<file path="src/rtl/sram_pingpong_ctrl.sv">
// sram_pingpong_ctrl: sequences SRAM1/SRAM2 as a ping-pong frame store with a write channel (CH2) and a read channel (CH1)
// Ports: frame_start requests a bank swap; wr_valid/wr_ready/wr_data accept pixels; rd_req/rd_ready issue reads
//   and rd_data/rd_valid return them; wr_ovf flags writes beyond FRAME_WORDS; sram_flag selects the banks
//   (1 = SRAM1 write / SRAM2 read); addr/datain/ce/we/oe_CH2 drive the write bank; addr/dataout/ce/oe/we_CH1 the read bank.
module sram_pingpong_ctrl #(
  parameter logic [19:0] FRAME_WORDS = 20'd307200
) (
  input  logic        clk,
  input  logic        rst_n,
  input  logic        frame_start,
  input  logic        wr_valid,
  input  logic [15:0] wr_data,
  output logic        wr_ready,
  input  logic        rd_req,
  output logic        rd_ready,
  output logic [15:0] rd_data,
  output logic        rd_valid,
  output logic        wr_ovf,
  output logic        sram_flag,
  output logic [19:0] addr_CH2,
  output logic [15:0] datain_CH2,
  output logic        ce_CH2,
  output logic        we_CH2,
  output logic        oe_CH2,
  output logic [19:0] addr_CH1,
  input  logic [15:0] dataout_CH1,
  output logic        ce_CH1,
  output logic        oe_CH1,
  output logic        we_CH1
);
  typedef enum logic [1:0] {W_IDLE, W_WE1, W_WE2, W_HOLD} w_state_t;
  typedef enum logic [1:0] {R_IDLE, R_OE1, R_OE2} r_state_t;
  w_state_t w_state;
  r_state_t r_state;
  logic [19:0] wr_addr;
  logic [19:0] rd_addr;
  logic swap_pend;
  logic wr_hs;
  logic rd_hs;
  logic swap_go;
  assign wr_ready = w_state == W_IDLE && !swap_pend;
  assign rd_ready = r_state == R_IDLE && !swap_pend;
  assign wr_hs = wr_valid && wr_ready;
  assign rd_hs = rd_req && rd_ready;
  // both channels are idle after this edge, so the bank mux flips while every strobe is off
  assign swap_go = swap_pend && (w_state == W_IDLE || w_state == W_HOLD) && (r_state == R_IDLE || r_state == R_OE2);
  assign oe_CH2 = 1'b1;
  assign we_CH1 = 1'b1;
  always_ff @(posedge clk or negedge rst_n)
    if (!rst_n) begin
      w_state <= W_IDLE;
      wr_addr <= '0;
      wr_ovf <= 1'b0;
      addr_CH2 <= '0;
      datain_CH2 <= '0;
      ce_CH2 <= 1'b1;
      we_CH2 <= 1'b1;
    end else begin
      case (w_state)
        W_IDLE:
          if (wr_hs) begin
            if (wr_addr >= FRAME_WORDS) wr_ovf <= 1'b1;
            else begin
              w_state <= W_WE1;
              addr_CH2 <= wr_addr;
              datain_CH2 <= wr_data;
              ce_CH2 <= 1'b0;
              we_CH2 <= 1'b0;
              wr_addr <= wr_addr + 20'd1;
            end
          end
        W_WE1: w_state <= W_WE2;
        W_WE2: begin
          w_state <= W_HOLD;
          we_CH2 <= 1'b1;
        end
        default: begin
          w_state <= W_IDLE;
          ce_CH2 <= 1'b1;
        end
      endcase
      if (swap_go) begin
        wr_addr <= '0;
        wr_ovf <= 1'b0;
      end
    end
  always_ff @(posedge clk or negedge rst_n)
    if (!rst_n) begin
      r_state <= R_IDLE;
      rd_addr <= '0;
      addr_CH1 <= '0;
      ce_CH1 <= 1'b1;
      oe_CH1 <= 1'b1;
      rd_data <= '0;
      rd_valid <= 1'b0;
    end else begin
      rd_valid <= 1'b0;
      case (r_state)
        R_IDLE:
          if (rd_hs) begin
            r_state <= R_OE1;
            addr_CH1 <= rd_addr;
            ce_CH1 <= 1'b0;
            oe_CH1 <= 1'b0;
            rd_addr <= rd_addr == FRAME_WORDS - 20'd1 ? '0 : rd_addr + 20'd1;
          end
        R_OE1: r_state <= R_OE2;
        default: begin
          r_state <= R_IDLE;
          ce_CH1 <= 1'b1;
          oe_CH1 <= 1'b1;
          rd_data <= dataout_CH1;
          rd_valid <= 1'b1;
        end
      endcase
      if (swap_go) rd_addr <= '0;
    end
  always_ff @(posedge clk or negedge rst_n)
    if (!rst_n) begin
      sram_flag <= 1'b0;
      swap_pend <= 1'b0;
    end else if (swap_go) begin
      sram_flag <= !sram_flag;
      swap_pend <= 1'b0;
    end else if (frame_start) swap_pend <= 1'b1;
endmodule

</file>
<file path="config.mk">
export PLATFORM = ihp-sg13g2
export DESIGN_NAME = sram_pingpong_ctrl
export DESIGN_NICKNAME = d
export VERILOG_FILES = /design/src/rtl/sram_pingpong_ctrl.sv
export SDC_FILE = /design/constraint.sdc
export NUM_CORES = 1
export LEC_CHECK = 0
export BUFFER_PORTS_ARGS = -buffer_cell sg13g2_buf_2
export CAP_MARGIN = 20
export CELL_PAD_IN_SITES_DETAIL_PLACEMENT = 0
export CELL_PAD_IN_SITES_GLOBAL_PLACEMENT = 1
export CORE_AREA = 24 24 167 170
export CTS_CLUSTER_SIZE = 5
export DETAILED_ROUTE_END_ITERATION = 8
export DIE_AREA = 0 0 191 194
export GPL_TIMING_DRIVEN = 1
export PLACE_DENSITY = 0.89
export SLEW_MARGIN = 0
export SYNTH_ARGS = -nofsm -noshare
export SYNTH_HDL_FRONTEND = slang
export SYNTH_SLANG_ARGS = --single-unit
</file>
<file path="constraint.sdc">
create_clock -name clk -period 2.27 [get_ports clk]
set_clock_uncertainty 0.1 [all_clocks]
set_input_delay 0.227 -clock clk [delete_from_list [all_inputs] [get_ports clk]]
set_output_delay 0.227 -clock clk [all_outputs]
set_load 0.02 [all_outputs]
</file>
<file path="ihp-sg13g2_excerpts/config.mk">
# From ihp-sg13g2/config.mk (excerpt)
# A value set with ?= is a default, which the design's own settings replace.
export DONT_USE_CELLS += \
sg13g2_lgcp_1 \
sg13g2_sighold \
sg13g2_slgcp_1 \
sg13g2_dfrbp_2
export IO_PLACER_V ?= Metal2
export IO_PLACER_H ?= Metal3
export CORE_MARGIN ?= 17.5
export PLACE_DENSITY ?= 0.65
export MIN_ROUTING_LAYER    ?= Metal2
export MAX_ROUTING_LAYER    ?= Metal5
</file>
<file path="ihp-sg13g2_excerpts/tech.lef">
# From ihp-sg13g2/lef/sg13g2_tech.lef (excerpt)
LAYER Metal1
  TYPE ROUTING ;
  DIRECTION HORIZONTAL ;
  PITCH 0.42 ;
  WIDTH 0.16 ;
END Metal1
LAYER Metal2
  TYPE ROUTING ;
  DIRECTION VERTICAL ;
  PITCH 0.48 ;
  WIDTH 0.20 ;
END Metal2
LAYER Metal3
  TYPE ROUTING ;
  DIRECTION HORIZONTAL ;
  PITCH 0.42 ;
  WIDTH 0.20 ;
END Metal3
LAYER Metal4
  TYPE ROUTING ;
  DIRECTION VERTICAL ;
  PITCH 0.48 ;
  WIDTH 0.20 ;
END Metal4
LAYER Metal5
  TYPE ROUTING ;
  DIRECTION HORIZONTAL ;
  PITCH 0.42 ;
  WIDTH 0.20 ;
END Metal5
# From ihp-sg13g2/lef/sg13g2_stdcell.lef (excerpt)
SITE CoreSite
  CLASS CORE ;
  SIZE 0.48 BY 3.78 ;
END CoreSite
</file>
<file path="ihp-sg13g2_excerpts/setRC.tcl">
# From ihp-sg13g2/setRC.tcl (excerpt)
# kohm/um and pF/um, for estimates until the routed wires are extracted.
set_layer_rc -layer Metal2 -resistance 2.53519E-03 -capacitance 1.69121E-04
set_layer_rc -layer Metal3 -resistance 1.54329E-03 -capacitance 1.82832E-04
set_layer_rc -layer Metal4 -resistance 6.31424E-04 -capacitance 1.66454E-04
set_layer_rc -layer Metal5 -resistance 6.84051E-04 -capacitance 8.57431E-05
set_wire_rc -signal -resistance 2.07259E-03 -capacitance 1.73072E-04
set_wire_rc -clock -resistance 2.48603E-03 -capacitance 1.44812E-04
</file>
<file path="ihp-sg13g2_excerpts/cells.lib">
/* Parts of the Liberty data used for synthesis and timing (excerpt, values as in the source).
   Cells: for some kinds of gate, the type with the most instances after synthesis of run 1. Some
   cells of the worst setup path after synthesis of run 1 are included. Delay tables are given for
   some arcs of that path, cut to the rows and columns near its slews and loads. Everything else is
   left out. */
/* ihp-sg13g2/lib/sg13g2_stdcell_typ_1p20V_25C.lib */
library (sg13g2_stdcell_typ_1p20V_25C) {
  delay_model : table_lookup;
  capacitive_load_unit (1,pf);
  leakage_power_unit : "1pW";
  time_unit : "1ns";
  voltage_unit : "1V";
  nom_temperature : 25;
  nom_voltage : 1.2;
  operating_conditions (sg13g2_stdcell_typ_1p20V_25C) {
    process : 1;
    temperature : 25;
    voltage : 1.2;
  }
  lu_table_template (TIMING_DELAY_7x7ds1) {
    variable_1 : input_net_transition;
    variable_2 : total_output_net_capacitance;
  }
  cell (sg13g2_a21oi_2) {
    area : 14.5152;
    pin (Y) {
      direction : "output";
      function : "!((A1*A2)+B1)";
      max_capacitance : 0.6;
      timing () {
        related_pin : "A2";
        timing_sense : negative_unate;
        timing_type : combinational;
        cell_rise (TIMING_DELAY_7x7ds1) {
          index_1 ("0.0186, 0.0966");
          index_2 ("0.001, 0.0468");
          values ( \
            "0.0509954, 0.185723", \
            "0.0785486, 0.218856" \
          );
        }
      }
    }
    pin (A1) {
      direction : "input";
      capacitance : 0.00581304;
    }
    pin (A2) {
      direction : "input";
      capacitance : 0.00608028;
    }
    pin (B1) {
      direction : "input";
      capacitance : 0.00564011;
    }
  }
  cell (sg13g2_and2_1) {
    area : 9.072;
    pin (X) {
      direction : "output";
      function : "(A*B)";
      max_capacitance : 0.3;
      timing () {
        related_pin : "B";
        timing_sense : positive_unate;
        timing_type : combinational;
        cell_rise (TIMING_DELAY_7x7ds1) {
          index_1 ("0.0966, 0.174, 0.3294, 0.6408");
          index_2 ("0.001, 0.0234");
          values ( \
            "0.101782, 0.171414", \
            "0.12286, 0.19369", \
            "0.153264, 0.226618", \
            "0.194895, 0.275986" \
          );
        }
      }
    }
    pin (A) {
      direction : "input";
      capacitance : 0.00254256;
    }
    pin (B) {
      direction : "input";
      capacitance : 0.00253612;
    }
  }
  cell (sg13g2_buf_8) {
    area : 23.5872;
    pin (X) {
      direction : "output";
      function : "A";
      max_capacitance : 2.4;
      timing () {
        related_pin : "A";
        timing_sense : positive_unate;
        timing_type : combinational;
        cell_fall (TIMING_DELAY_7x7ds1) {
          index_1 ("0.0186, 0.0966, 0.174");
          index_2 ("0.001, 0.1872");
          values ( \
            "0.0630408, 0.128584", \
            "0.100198, 0.166951", \
            "0.124937, 0.193854" \
          );
        }
      }
    }
    pin (A) {
      direction : "input";
      capacitance : 0.00856578;
    }
  }
  cell (sg13g2_dfrbpq_1) {
    area : 48.9888;
    cell_leakage_power : 510.516;
    pin (Q) {
      direction : "output";
      function : "IQ";
      max_capacitance : 0.3;
      timing () {
        related_pin : "CLK";
        timing_sense : non_unate;
        timing_type : rising_edge;
        cell_fall (TIMING_DELAY_7x7ds1) {
          index_1 ("0.0186, 0.0966");
          index_2 ("0.001, 0.0234");
          values ( \
            "0.154285, 0.209118", \
            "0.191894, 0.246853" \
          );
        }
      }
    }
    pin (CLK) {
      direction : "input";
      capacitance : 0.00276968;
    }
    pin (D) {
      direction : "input";
      capacitance : 0.00141962;
    }
    pin (RESET_B) {
      direction : "input";
      capacitance : 0.00508666;
    }
    ff (IQ,IQN) {
      clear : "RESET_B'";
      clocked_on : "CLK";
      next_state : "D";
    }
  }
  cell (sg13g2_mux2_1) {
    area : 18.144;
    cell_leakage_power : 246.339;
    pin (X) {
      direction : "output";
      function : "(!S*A0)+(S*A1)";
      max_capacitance : 0.3;
    }
    pin (A0) {
      direction : "input";
      capacitance : 0.00278055;
    }
    pin (A1) {
      direction : "input";
      capacitance : 0.00288461;
    }
    pin (S) {
      direction : "input";
      capacitance : 0.00505031;
    }
  }
  cell (sg13g2_nand4_1) {
    area : 10.8864;
    pin (Y) {
      direction : "output";
      function : "!(A*B*C*D)";
      max_capacitance : 0.3;
      timing () {
        related_pin : "B";
        timing_sense : negative_unate;
        timing_type : combinational;
        cell_fall (TIMING_DELAY_7x7ds1) {
          index_1 ("0.0186, 0.0966");
          index_2 ("0.001, 0.0234");
          values ( \
            "0.0712232, 0.249198", \
            "0.0971045, 0.281225" \
          );
        }
      }
    }
    pin (A) {
      direction : "input";
      capacitance : 0.00287103;
    }
    pin (B) {
      direction : "input";
      capacitance : 0.00301034;
    }
    pin (C) {
      direction : "input";
      capacitance : 0.00302907;
    }
    pin (D) {
      direction : "input";
      capacitance : 0.00299934;
    }
  }
  cell (sg13g2_nor2_1) {
    area : 7.2576;
    cell_leakage_power : 82.9235;
    pin (Y) {
      direction : "output";
      function : "!(A+B)";
      max_capacitance : 0.3;
    }
    pin (A) {
      direction : "input";
      capacitance : 0.00304068;
    }
    pin (B) {
      direction : "input";
      capacitance : 0.00291906;
    }
  }
  cell (sg13g2_nor3_1) {
    area : 9.072;
    pin (Y) {
      direction : "output";
      function : "!(A+B+C)";
      max_capacitance : 0.3;
      timing () {
        related_pin : "A";
        timing_sense : negative_unate;
        timing_type : combinational;
        cell_rise (TIMING_DELAY_7x7ds1) {
          index_1 ("0.0186, 0.0966, 0.174");
          index_2 ("0.001, 0.0234");
          values ( \
            "0.0767666, 0.275602", \
            "0.10234, 0.302984", \
            "0.117871, 0.324683" \
          );
        }
      }
    }
    pin (A) {
      direction : "input";
      capacitance : 0.00301098;
    }
    pin (B) {
      direction : "input";
      capacitance : 0.00302226;
    }
    pin (C) {
      direction : "input";
      capacitance : 0.00289876;
    }
  }
  cell (sg13g2_o21ai_1) {
    area : 9.072;
    cell_leakage_power : 126.64;
    pin (Y) {
      direction : "output";
      function : "!((A1+A2)*B1)";
      max_capacitance : 0.3;
    }
    pin (A1) {
      direction : "input";
      capacitance : 0.00337155;
    }
    pin (A2) {
      direction : "input";
      capacitance : 0.0033406;
    }
    pin (B1) {
      direction : "input";
      capacitance : 0.00320963;
    }
  }
  cell (sg13g2_or3_1) {
    area : 12.7008;
    pin (X) {
      direction : "output";
      function : "(A+B+C)";
      max_capacitance : 0.3;
      timing () {
        related_pin : "C";
        timing_sense : positive_unate;
        timing_type : combinational;
        cell_fall (TIMING_DELAY_7x7ds1) {
          index_1 ("0.0186, 0.0966");
          index_2 ("0.001, 0.0234");
          values ( \
            "0.11264, 0.18736", \
            "0.141305, 0.216676" \
          );
        }
      }
    }
    pin (A) {
      direction : "input";
      capacitance : 0.00259423;
    }
    pin (B) {
      direction : "input";
      capacitance : 0.00252763;
    }
    pin (C) {
      direction : "input";
      capacitance : 0.00240308;
    }
  }
  cell (sg13g2_xor2_1) {
    area : 14.5152;
    cell_leakage_power : 184.817;
    pin (X) {
      direction : "output";
      function : "(A^B)";
      max_capacitance : 0.3;
    }
    pin (A) {
      direction : "input";
      capacitance : 0.00574527;
    }
    pin (B) {
      direction : "input";
      capacitance : 0.00513561;
    }
  }
}
</file>
* Yosys cells after proc, flatten, opt, wreduce, memory -nomap -nowiden
Cells that the tools add are included.
W data, S select, Z words.
** Word-level totals
- Input bits :: 37
- Register bits :: 123
** Cells by class
- Reductions and logical operators :: 30
- Eq/ne operators :: 10
- Bitwise operators :: 3
- Mux-type cells :: 26
- $add $sub $neg :: 2
- Magnitude comparators :: 1
** Operators by type and width (count)
- $mux W20 :: 8
- $add A20 B1 Y20 const B :: 2
- $eq A20 B19 Y1 const B :: 1
- $ge A20 B19 Y1 const B :: 1
- $reduce_and A3 Y1 :: 5
- $reduce_bool A2 Y1 :: 7
- $mux W1 :: 10
- $ne A2 B2 Y1 const B :: 4
- $reduce_and A2 Y1 :: 4
- $eq A2 B2 Y1 const B :: 3
- $logic_and A1 B1 Y1 :: 6
- $mux W2 :: 3
- $pmux W1 S2 :: 3
- $pmux W2 S3 :: 1
- $eq A2 B1 Y1 const B :: 2
- $logic_not A2 Y1 :: 2
- $pmux W2 S2 :: 1
- $reduce_or A2 Y1 :: 2
- $not A1 Y1 :: 3
- $logic_not A1 Y1 :: 2
- $logic_or A1 B1 Y1 :: 2

* Depth between registers and ports, before layout
Gate-level depths: netlist of run 1.
- Depth in word-level cells :: 6
- Gate-level depth with buffers :: 9
- Mapped depth without buffers :: 6

* Worst setup path after synthesis of run 1
Ideal clock, no wire load.
- Path kind :: register to register
- Start :: register w_state[0]
- End :: register wr_addr[15]
- Cell stages (with the launch flop) :: 8
- Slack :: 0.896 ns
- Arrival time :: 1.152 ns
- Path through :: dfrbpq_1 -> nor3_1 -> and2_1 -> nand4_1 -> buf_4 -> buf_8 -> or3_1 -> a21oi_2
** Between the ends
- Elaborated cells on any way between the ends :: 12
- Classes of those cells :: eq/ne: 2; mux: 1; reduce/logical: 9
** RTL lines
- start: declaration :: RTL line 33 : w_state_t w_state;
- start signal: assignment :: RTL line 51 : w_state <= W_IDLE;
- start signal: assignment :: RTL line 64 : w_state <= W_WE1;
- start signal: assignment :: RTL line 72 : W_WE1: w_state <= W_WE2;
- $logic_not A2 Y1 :: RTL line 41 : assign wr_ready = w_state == W_IDLE && !swap_pend;
- $logic_and A1 B1 Y1 :: RTL line 41
- named net wr_ready :: RTL line 13 : output logic wr_ready,
- $logic_and A1 B1 Y1 :: RTL line 43 : assign wr_hs = wr_valid && wr_ready;
- $reduce_bool A2 Y1 (no line)
- $reduce_and A3 Y1 (no line)
- end signal: assignment :: RTL line 69 : wr_addr <= wr_addr + 20'd1;
- end: declaration :: RTL line 35 : logic [19:0] wr_addr;
The timed path passes the listed nets, and every way through them passes these cells.
A chain may end at the register's enable or synchronous reset.

* Worst setup path after layout of run 1
- Start :: register wr_addr[16]
- End :: register wr_addr[10]
** Between the ends
- Longest elaborated chain between the ends :: 3
** Ends and longest elaborated chain
- $ge A20 B19 Y1 :: RTL line 62 : if (wr_addr >= FRAME_WORDS) wr_ovf <= 1'b1;
- $ne A2 B2 Y1 (no line)
- $reduce_and A3 Y1 (no line)
Every way passes these cells.

* Cells and area after synthesis of run 1, for the excerpt's cell types
** Cells by type
- dfrbpq_1 :: count 123, area 6025.6 sq um
- mux2_1 :: count 64, area 1161.2 sq um
- nor2_1 :: count 32, area 232.2 sq um
- xor2_1 :: count 22, area 319.3 sq um
- o21ai_1 :: count 20, area 181.4 sq um
- nand4_1 :: count 12, area 130.6 sq um
- and2_1 :: count 8, area 72.6 sq um
- or3_1 :: count 7, area 88.9 sq um
- buf_8 :: count 5, area 117.9 sq um
- a21oi_2 :: count 2, area 29.0 sq um
- nor3_1 :: count 2, area 18.1 sq um
- types not in the excerpt (25) :: count 129, area 1369.8 sq um
- all cells :: count 426, area 9746.9 sq um

* Worst setup path after synthesis of run 1, arc by arc
Ideal clock, no wire load.
** Launch
- Path kind :: register to register
- Launch clock arrival :: 0.0000 ns
** Arcs
- dfrbpq_1 :: arc CLK -> Q, edges rise -> fall, slew at the input 0.0000 ns, fanout 5, load 0.0174 pF, cell delay 0.1853 ns, output arrival 0.1853 ns
- nor3_1 :: arc A -> Y, edges fall -> rise, slew at the input 0.0614 ns, fanout 2, load 0.0226 pF, cell delay 0.2834 ns, output arrival 0.4687 ns
- and2_1 :: arc B -> X, edges rise -> rise, slew at the input 0.3140 ns, fanout 2, load 0.0118 pF, cell delay 0.1856 ns, output arrival 0.6543 ns
- nand4_1 :: arc B -> Y, edges rise -> fall, slew at the input 0.0662 ns, fanout 1, load 0.0036 pF, cell delay 0.1077 ns, output arrival 0.7619 ns
- buf_4 :: arc A -> X, edges fall -> fall, slew at the input 0.0879 ns, fanout 7, load 0.0259 pF, cell delay 0.1132 ns, output arrival 0.8751 ns
- buf_8 :: arc A -> X, edges fall -> fall, slew at the input 0.0365 ns, fanout 10, load 0.0321 pF, cell delay 0.0826 ns, output arrival 0.9577 ns
- or3_1 :: arc C -> X, edges fall -> fall, slew at the input 0.0281 ns, fanout 1, load 0.0060 pF, cell delay 0.1328 ns, output arrival 1.0905 ns
- a21oi_2 :: arc A2 -> Y, edges fall -> rise, slew at the input 0.0455 ns, fanout 1, load 0.0014 pF, cell delay 0.0617 ns, output arrival 1.1522 ns
** End of the path
- Arrival time :: 1.1522 ns
- Data required time :: 2.0478 ns
- Slack :: 0.8955 ns

==> results of run 1 <==
==> power breakdown <==
group	switching [mW]	internal, mW	total, mW
sequential	0.165	3.52	3.68
combinational	0.739	0.596	1.33
clock	0.812	2.09	2.90
==> routing by layer <==
| metal | vias up | track usage | share of wire |
|---|---|---|---|
| Metal2 | 1821 | 0.173 | 0.52 |
| Metal4 | 0 | 0 | 0.0046 |
| Metal5 | - | 0 | 0 |
| Metal3 | 26 | 0.122 | 0.48 |
| Metal1 | 2005 | - | - |
==> kinds of logic (layout without fill, tap and decap cells) <==
family / Yosys count / after routing
other: 1 / 2
XOR/XNOR: 25 / 25
flip-flops: 123 / 123
AO/OA/AOI/OAI: 38 / 38
AND/OR/NAND/NOR: 130 / 130
multiplexers: 65 / 65
buffers and inverters: 44 / 267
==> worst reg2reg max path, stage delays in order (launching register included) <==
cell	delay [ns]
dfrbpq_1	0.21
or2_2	0.15
a221oi_1	0.29
nand4_1	0.42
buf_1	0.22
or3_1	0.16
a21oi_1	0.07
==> cell usage after synthesis, types with 5 or more instances <==
cell type / number
and2_1: 8
and3_1: 11
buf_2: 6
inv_1: 15
nor2_1: 32
nand4_1: 12
o21ai_1: 20
mux2_1: 64
nor2b_1: 6
dfrbpq_1: 123
nand2_1: 19
buf_8: 5
buf_1: 9
a21oi_1: 9
xor2_1: 22
a21o_1: 5
or3_1: 7
nand3_1: 17
==> final timing paths <==
kind                         startpoint           end  slack [ns]  depth (start not counted)
max                         wr_addr[16]   wr_addr[10]        0.52                          6
min                            wr_valid   addr_CH2[0]        0.11                          4
max reg2reg                 wr_addr[16]   wr_addr[10]        0.52                          6
min reg2reg                addr_CH1[17]  addr_CH1[17]        0.18                          2
max in group asynchronous         rst_n  addr_CH2[13]        1.02                          5
min in group asynchronous         rst_n   addr_CH2[7]        0.39                          2
==> flip-flops by register name, indices dropped and copies added (netlist names), 2 cells and up <==
| signal | flops |
|---|---|
| rd_data | 16 |
| r_state | 2 |
| datain_CH2 | 16 |
| wr_addr | 20 |
| addr_CH1 | 20 |
| w_state | 2 |
| addr_CH2 | 20 |
| rd_addr | 20 |
==> through the flow <==
stage | setup slack (ns) | power (mW) | cells | cell area (um^2)
5_1_grt | 0.324 | 8.21 | 650 | 12800
4_1_cts | 0.506 | 7.92 | 649 | 12800
3_5_place_dp | 0.518 | 4.98 | 561 | 10700
2_1_floorplan | 0.896 | 4.52 | 427 | 9750
6_report | 0.522 | 7.92 | 650 | 12800
3_3_place_gp | 0.639 | 4.94 | 561 | 10700
==> area by class of cell <==
| class | instances | area, um^2 | share of cell area |
|---|---|---|---|
| Clock buffer | 49 | 1500 | 0.118 |
| Clock inverter | 5 | 27.2 | 0.00213 |
| Inverter | 16 | 88.9 | 0.00696 |
| Multi-Input combinational cell | 258 | 3150 | 0.246 |
| Sequential cell | 123 | 6030 | 0.472 |
| Tie cell | 2 | 14.5 | 0.00114 |
| Timing Repair Buffer | 197 | 1970 | 0.154 |
==> repair_timing <==
item                       4_1_cts  5_1_grt
gates resized for setup          0        0
hold endpoints to repair        34        1
setup endpoints to repair        0        0
hold buffers                    34        1
==> out/results.txt, run 1 <==
Die width = 191 um
Routed wire length = 19500 um
DRT Metal2 WL = 10100 um
Row cnt = 37
Main area contributors after synthesis = dfrbpq_1, mux2_1, xor2_1, nor2_1, buf_16
Largest net degree at the start of global routing = 17
Setup violations, final = 0
Final antenna-violating net count = 0
Final setup TNS = 0 ns
CP Data Arrival Time = 1.88 ns
Failing checks = fanout limit
Mux share of post-synthesis cell area = 0.121
Crit-path max cell delay = 0.42 ns
Crit path capture type = flip-flop
Nets = 684
Metal4 WL = 90 um
Fraction of layout cells with a size suffix above 1 = 0.272
Average size of a mapped cell = 22.9 um^2
IR drop worst, VDD = 0.00501 V
Worst setup SP type = flip-flop
# fillers = 882
Distinct cell type count after synthesis = 36
Ports = 120
Syn Std Cell Area = 9750 um^2
XOR/XNOR share of the synthesized area = 0.0372
Initial antenna violation count = 0
Vias in the first global route = 4200
RSZ-0062 raised after global routing = no
CTS Buf Count = 49
Longest Clk Path Bufs = 3
Register area share after synthesis = 0.618
Worst Path Max Fanout = 8
Drt first pass iters = 4
Via count = 3852
CTS HTree Levels = 5
Cells after Synth = 426
Residual DRC count = 0
Synth warn = 1
Vias per inst = 5.93
Hold WS = 0.111 ns
CP Class = reg -> reg
Status = finished with violations
Slew HR = 0.847
Measured slew at the worst slew-check pin = 0.384 ns
Die height = 194 um
Final Hold Viols = 0
Synth-to-Final Area Change = 31.1%
Yosys reg bits = 123
CP bufs+invs = 1
Root buffer cell = buf_8
Crit path required time = 2.40 ns
Tap cell count = 0
Total gr overflow = 0
Worst Hold Class = in -> reg
Clk slew on worst S/H paths = 0.02 ns
Antenna diode count = 0
GRT Total Usage = 0.0724
Drt initial violations = 132
First-pass GRT wire length = 30000 um
Clock latency at the later pin of the worst-skew pair = 0.36 ns
Max-fanout violation count = 1
Top_reg_cell synth = dfrbpq_1
Maxcap violations = 0
Main combinational cell family by area after synthesis = simple AND/OR/NAND/NOR gates
Metal3 WL = 9350 um
DIE AREA = 37100 um^2
I/O Buffers = 117
Synth top area share = 0.618
Post-synth top area cell = dfrbpq_1
Count of final max-slew check failures = 0
DP Wirelength = 13600 um
Crit-path cells = or2_2 > a221oi_1 > nand4_1 > buf_1 > or3_1 > a21oi_1
Leak Pwr = 569 nW
Most frequent cells in the layout = dfrbpq_1, buf_2, mux2_1, buf_1, dlygate4sd3_1
Critical path's slowest cell = nand4_1
Simple logic cell fraction of the synthesized area = 0.125
Post-synthesis compound-gate area fraction = 0.0391
Min Clock Period, post-route = 1.75 ns
RD Place Congestion = 0.587
Fmax = 572 MHz
Top delay family on crit path = simple AND/OR/NAND/NOR gates
Final period util = 0.770
Core Area = 19900 um^2
CTS tree = done
Final core utilization = 0.641
Starting Density = 0.489
Most common cell after layout, fill and taps aside = dfrbpq_1
Power per Cell Area = 620 nW/um^2
Avg WL per Cell = 30.1 um
Postcts setup bufs = 0
CTS Sinks = 123
Power figures use the tool's default switching activity.
==> run 2, diff against run 1 <==
--- a/config.mk
+++ b/config.mk
@@ -9,12 +9,12 @@
 export CAP_MARGIN = 20
 export CELL_PAD_IN_SITES_DETAIL_PLACEMENT = 0
 export CELL_PAD_IN_SITES_GLOBAL_PLACEMENT = 1
-export CORE_AREA = 24 24 167 170
+export CORE_AREA = 24 24 173 176
 export CTS_CLUSTER_SIZE = 5
 export DETAILED_ROUTE_END_ITERATION = 8
-export DIE_AREA = 0 0 191 194
+export DIE_AREA = 0 0 197 200
 export GPL_TIMING_DRIVEN = 1
-export PLACE_DENSITY = 0.89
+export PLACE_DENSITY = 0.83
 export SLEW_MARGIN = 0
 export SYNTH_ARGS = -nofsm -noshare
 export SYNTH_HDL_FRONTEND = slang
==> constraint.sdc (replaced) <==
create_clock -name clk -period 1.62 [get_ports clk]
set_clock_uncertainty 0.1 [all_clocks]
set_input_delay 0.162 -clock clk [delete_from_list [all_inputs] [get_ports clk]]
set_output_delay 0.162 -clock clk [all_outputs]
set_load 0.02 [all_outputs]
==> run 2 against run 1 <==
Effect of this change: the flow still finishes with violations (fanout limit); sequential power is 40% higher; fmax up 17%; combinational power is 41% higher; utilization fell by 5.6 points; clock-buffer cell count did not move; clock power grew 41%; wire length is 0.47% higher; die area up 6.3%; setup slack got worse by 0.40 ns; first-iteration DRC count rose by 24%; final area up 0.40%.
==> out/results.txt, run 2 (synthesis results as in run 1) <==
Status = finished with violations (unchanged)
Failing checks = fanout limit (unchanged)
Min Clock Period, post-route = 1.49 ns (was 1.75 ns)
CTS HTree Levels = 5 (unchanged)
Fmax = 669 MHz (was 572 MHz)
# fillers = 1050 (was 882)
Hold WS = 0.0401 ns (was 0.111 ns)
Residual DRC count = 0 (unchanged)
Longest Clk Path Bufs = 3 (unchanged)
Worst setup path end = wr_addr[11] (was wr_addr[10])
Vias per inst = 5.89 (was 5.93)
FF-to-FF setup slack = 0.13 ns (was 0.52 ns)
Setup violations, final = 0 (unchanged)
Routed wire length = 19600 um (was 19500 um)
Drt first pass iters = 4 (unchanged)
RD Place Congestion = 0.596 (was 0.587)
CTS Buf Count = 49 (unchanged)
Final antenna-violating net count = 0 (unchanged)
CTS tree = done (unchanged)
Max-fanout violation count = 1 (unchanged)
Worst R2R Path Depth = 8 (was 6)
Total gr overflow = 0 (unchanged)
Drt initial violations = 164 (was 132)
I/O Buffers = 117 (unchanged)
Final setup TNS = 0 ns (unchanged)
First-pass GRT wire length = 30000 um (about the same)
DIE AREA = 39400 um^2 (was 37100 um^2)
Tap cell count = 0 (unchanged)
Leak Pwr = 688 nW (was 569 nW)
CTS Sinks = 123 (unchanged)
Core Area = 21900 um^2 (was 19900 um^2)
Crit path from = wr_addr[16] (unchanged)
RSZ-0062 raised after global routing = no (unchanged)
Antenna diode count = 0 (unchanged)
R2R Path End = wr_addr[11] (was wr_addr[10])
CP Data Arrival Time = 1.62 ns (was 1.88 ns)
Worst r2r src = wr_addr[16] (unchanged)
CP Class = reg -> reg (unchanged)
Via count = 3865 (was 3852)
Nets = 690 (was 684)
Starting Density = 0.444 (was 0.489)
Largest net degree at the start of global routing = 17 (unchanged)
Power per Cell Area = 866 nW/um^2 (was 620 nW/um^2)
Avg WL per Cell = 29.9 um (was 30.1 um)
Synth-to-Final Area Change = 31.6% (was 31.1%)
Worst Path Max Fanout = 8 (unchanged)
Most frequent cells in the layout = dfrbpq_1, buf_2, mux2_1, buf_1, dlygate4sd3_1 (unchanged)
Fraction of layout cells with a size suffix above 1 = 0.279 (was 0.272)
Crit path required time = 1.74 ns (was 2.40 ns)
Measured slew at the worst slew-check pin = 0.296 ns (was 0.384 ns)
Worst Hold Class = in -> reg (unchanged)
Final period util = 0.923 (was 0.770)
PnR Total Power = 11.1 mW (was 7.92 mW)
Clock latency at the later pin of the worst-skew pair = 0.37 ns (was 0.36 ns)
GRT Total Usage = 0.0671 (was 0.0724)
IR drop worst, VDD = 0.00640 V (was 0.00501 V)
DP Wirelength = 13700 um (was 13600 um)
Slew HR = 0.882 (was 0.847)
Initial antenna violation count = 0 (unchanged)
Worst setup SP type = flip-flop (unchanged)
Maxcap violations = 0 (unchanged)
Vias in the first global route = 4149 (was 4200)
Crit path capture type = flip-flop (unchanged)
Ports = 120 (unchanged)
Final Hold Viols = 0 (unchanged)
Clk slew on worst S/H paths = 0.02 ns (about the same)
Die width = 197 um (was 191 um)
Most common cell after layout, fill and taps aside = dfrbpq_1 (unchanged)
Root buffer cell = buf_8 (unchanged)
Die height = 200 um (was 194 um)
Count of final max-slew check failures = 0 (unchanged)
Row cnt = 39 (was 37)
Post_cts resized = 0 (unchanged)
==> run 2: how the worst min path moves through the flow <==
stage	from	to	slack (ns)	cells after the start
after floorplan	r_state[1]	rd_valid	0.11	0
after global placement	addr_CH2[19]	addr_CH2[19]	0.16	1
after detailed placement	sram_flag	sram_flag	0.17	1
after CTS	rd_req	addr_CH1[13]	0.02	3
after global routing	rst_n	addr_CH2[1]	0.07	2
final	wr_valid	wr_ovf	0.04	4
==> run 2: repair_timing <==
item	CTS	global route
endpoints found under the hold margin	33	2
setup buffers	0	2
hold buffers	33	1
endpoints found under the setup margin	0	8
==> run 2: report_power, final <==
part	internal (mW)	switching [mW]	total (mW)
logic	0.850	1.02	1.87
registers	4.93	0.223	5.15
clock network	2.93	1.15	4.08
==> run 2: area by class of cell <==
class,instances,area [um^2],area share
Sequential cell,123,6030,0.470
Multi-Input combinational cell,258,3150,0.245
Timing Repair Buffer,203,2020,0.157
Clock buffer,49,1500,0.117
Inverter,16,88.9,0.00693
Clock inverter,5,27.2,0.00212
Tie cell,2,14.5,0.00113
==> run 2: routing by layer <==
| layer | track usage | routed length [um] | vias up |
|---|---|---|---|
| Metal1 | - | - | 2017 |
| Metal2 | 0.160 | 10100 | 1821 |
| Metal3 | 0.114 | 9450 | 27 |
| Metal4 | 0 | 88 | 0 |
| Metal5 | 0 | 0 | - |
==> run 2: worst max-delay path, stage by stage, from the launching register on <==
cell and delay (ns):
dfrbpq_1 0.21, or2_2 0.15, a221oi_1 0.16, buf_2 0.12, nand4_1 0.08, buf_2 0.12
buf_1 0.15, or3_1 0.17, a21oi_1 0.10
==> run 2: metrics by stage <==
step / cells / utilization / worst slack, ns / area [um^2]
after floorplan: 427 / - / 0.246 / 9750
final: 656 / 0.585 / 0.125 / 12800
after global routing: 656 / 0.585 / 0.00850 / 12800
after detailed placement: 566 / 0.489 / 0.0311 / 10700
after global placement: 566 / 0.489 / 0.147 / 10700
after CTS: 653 / 0.583 / 0.0216 / 12800
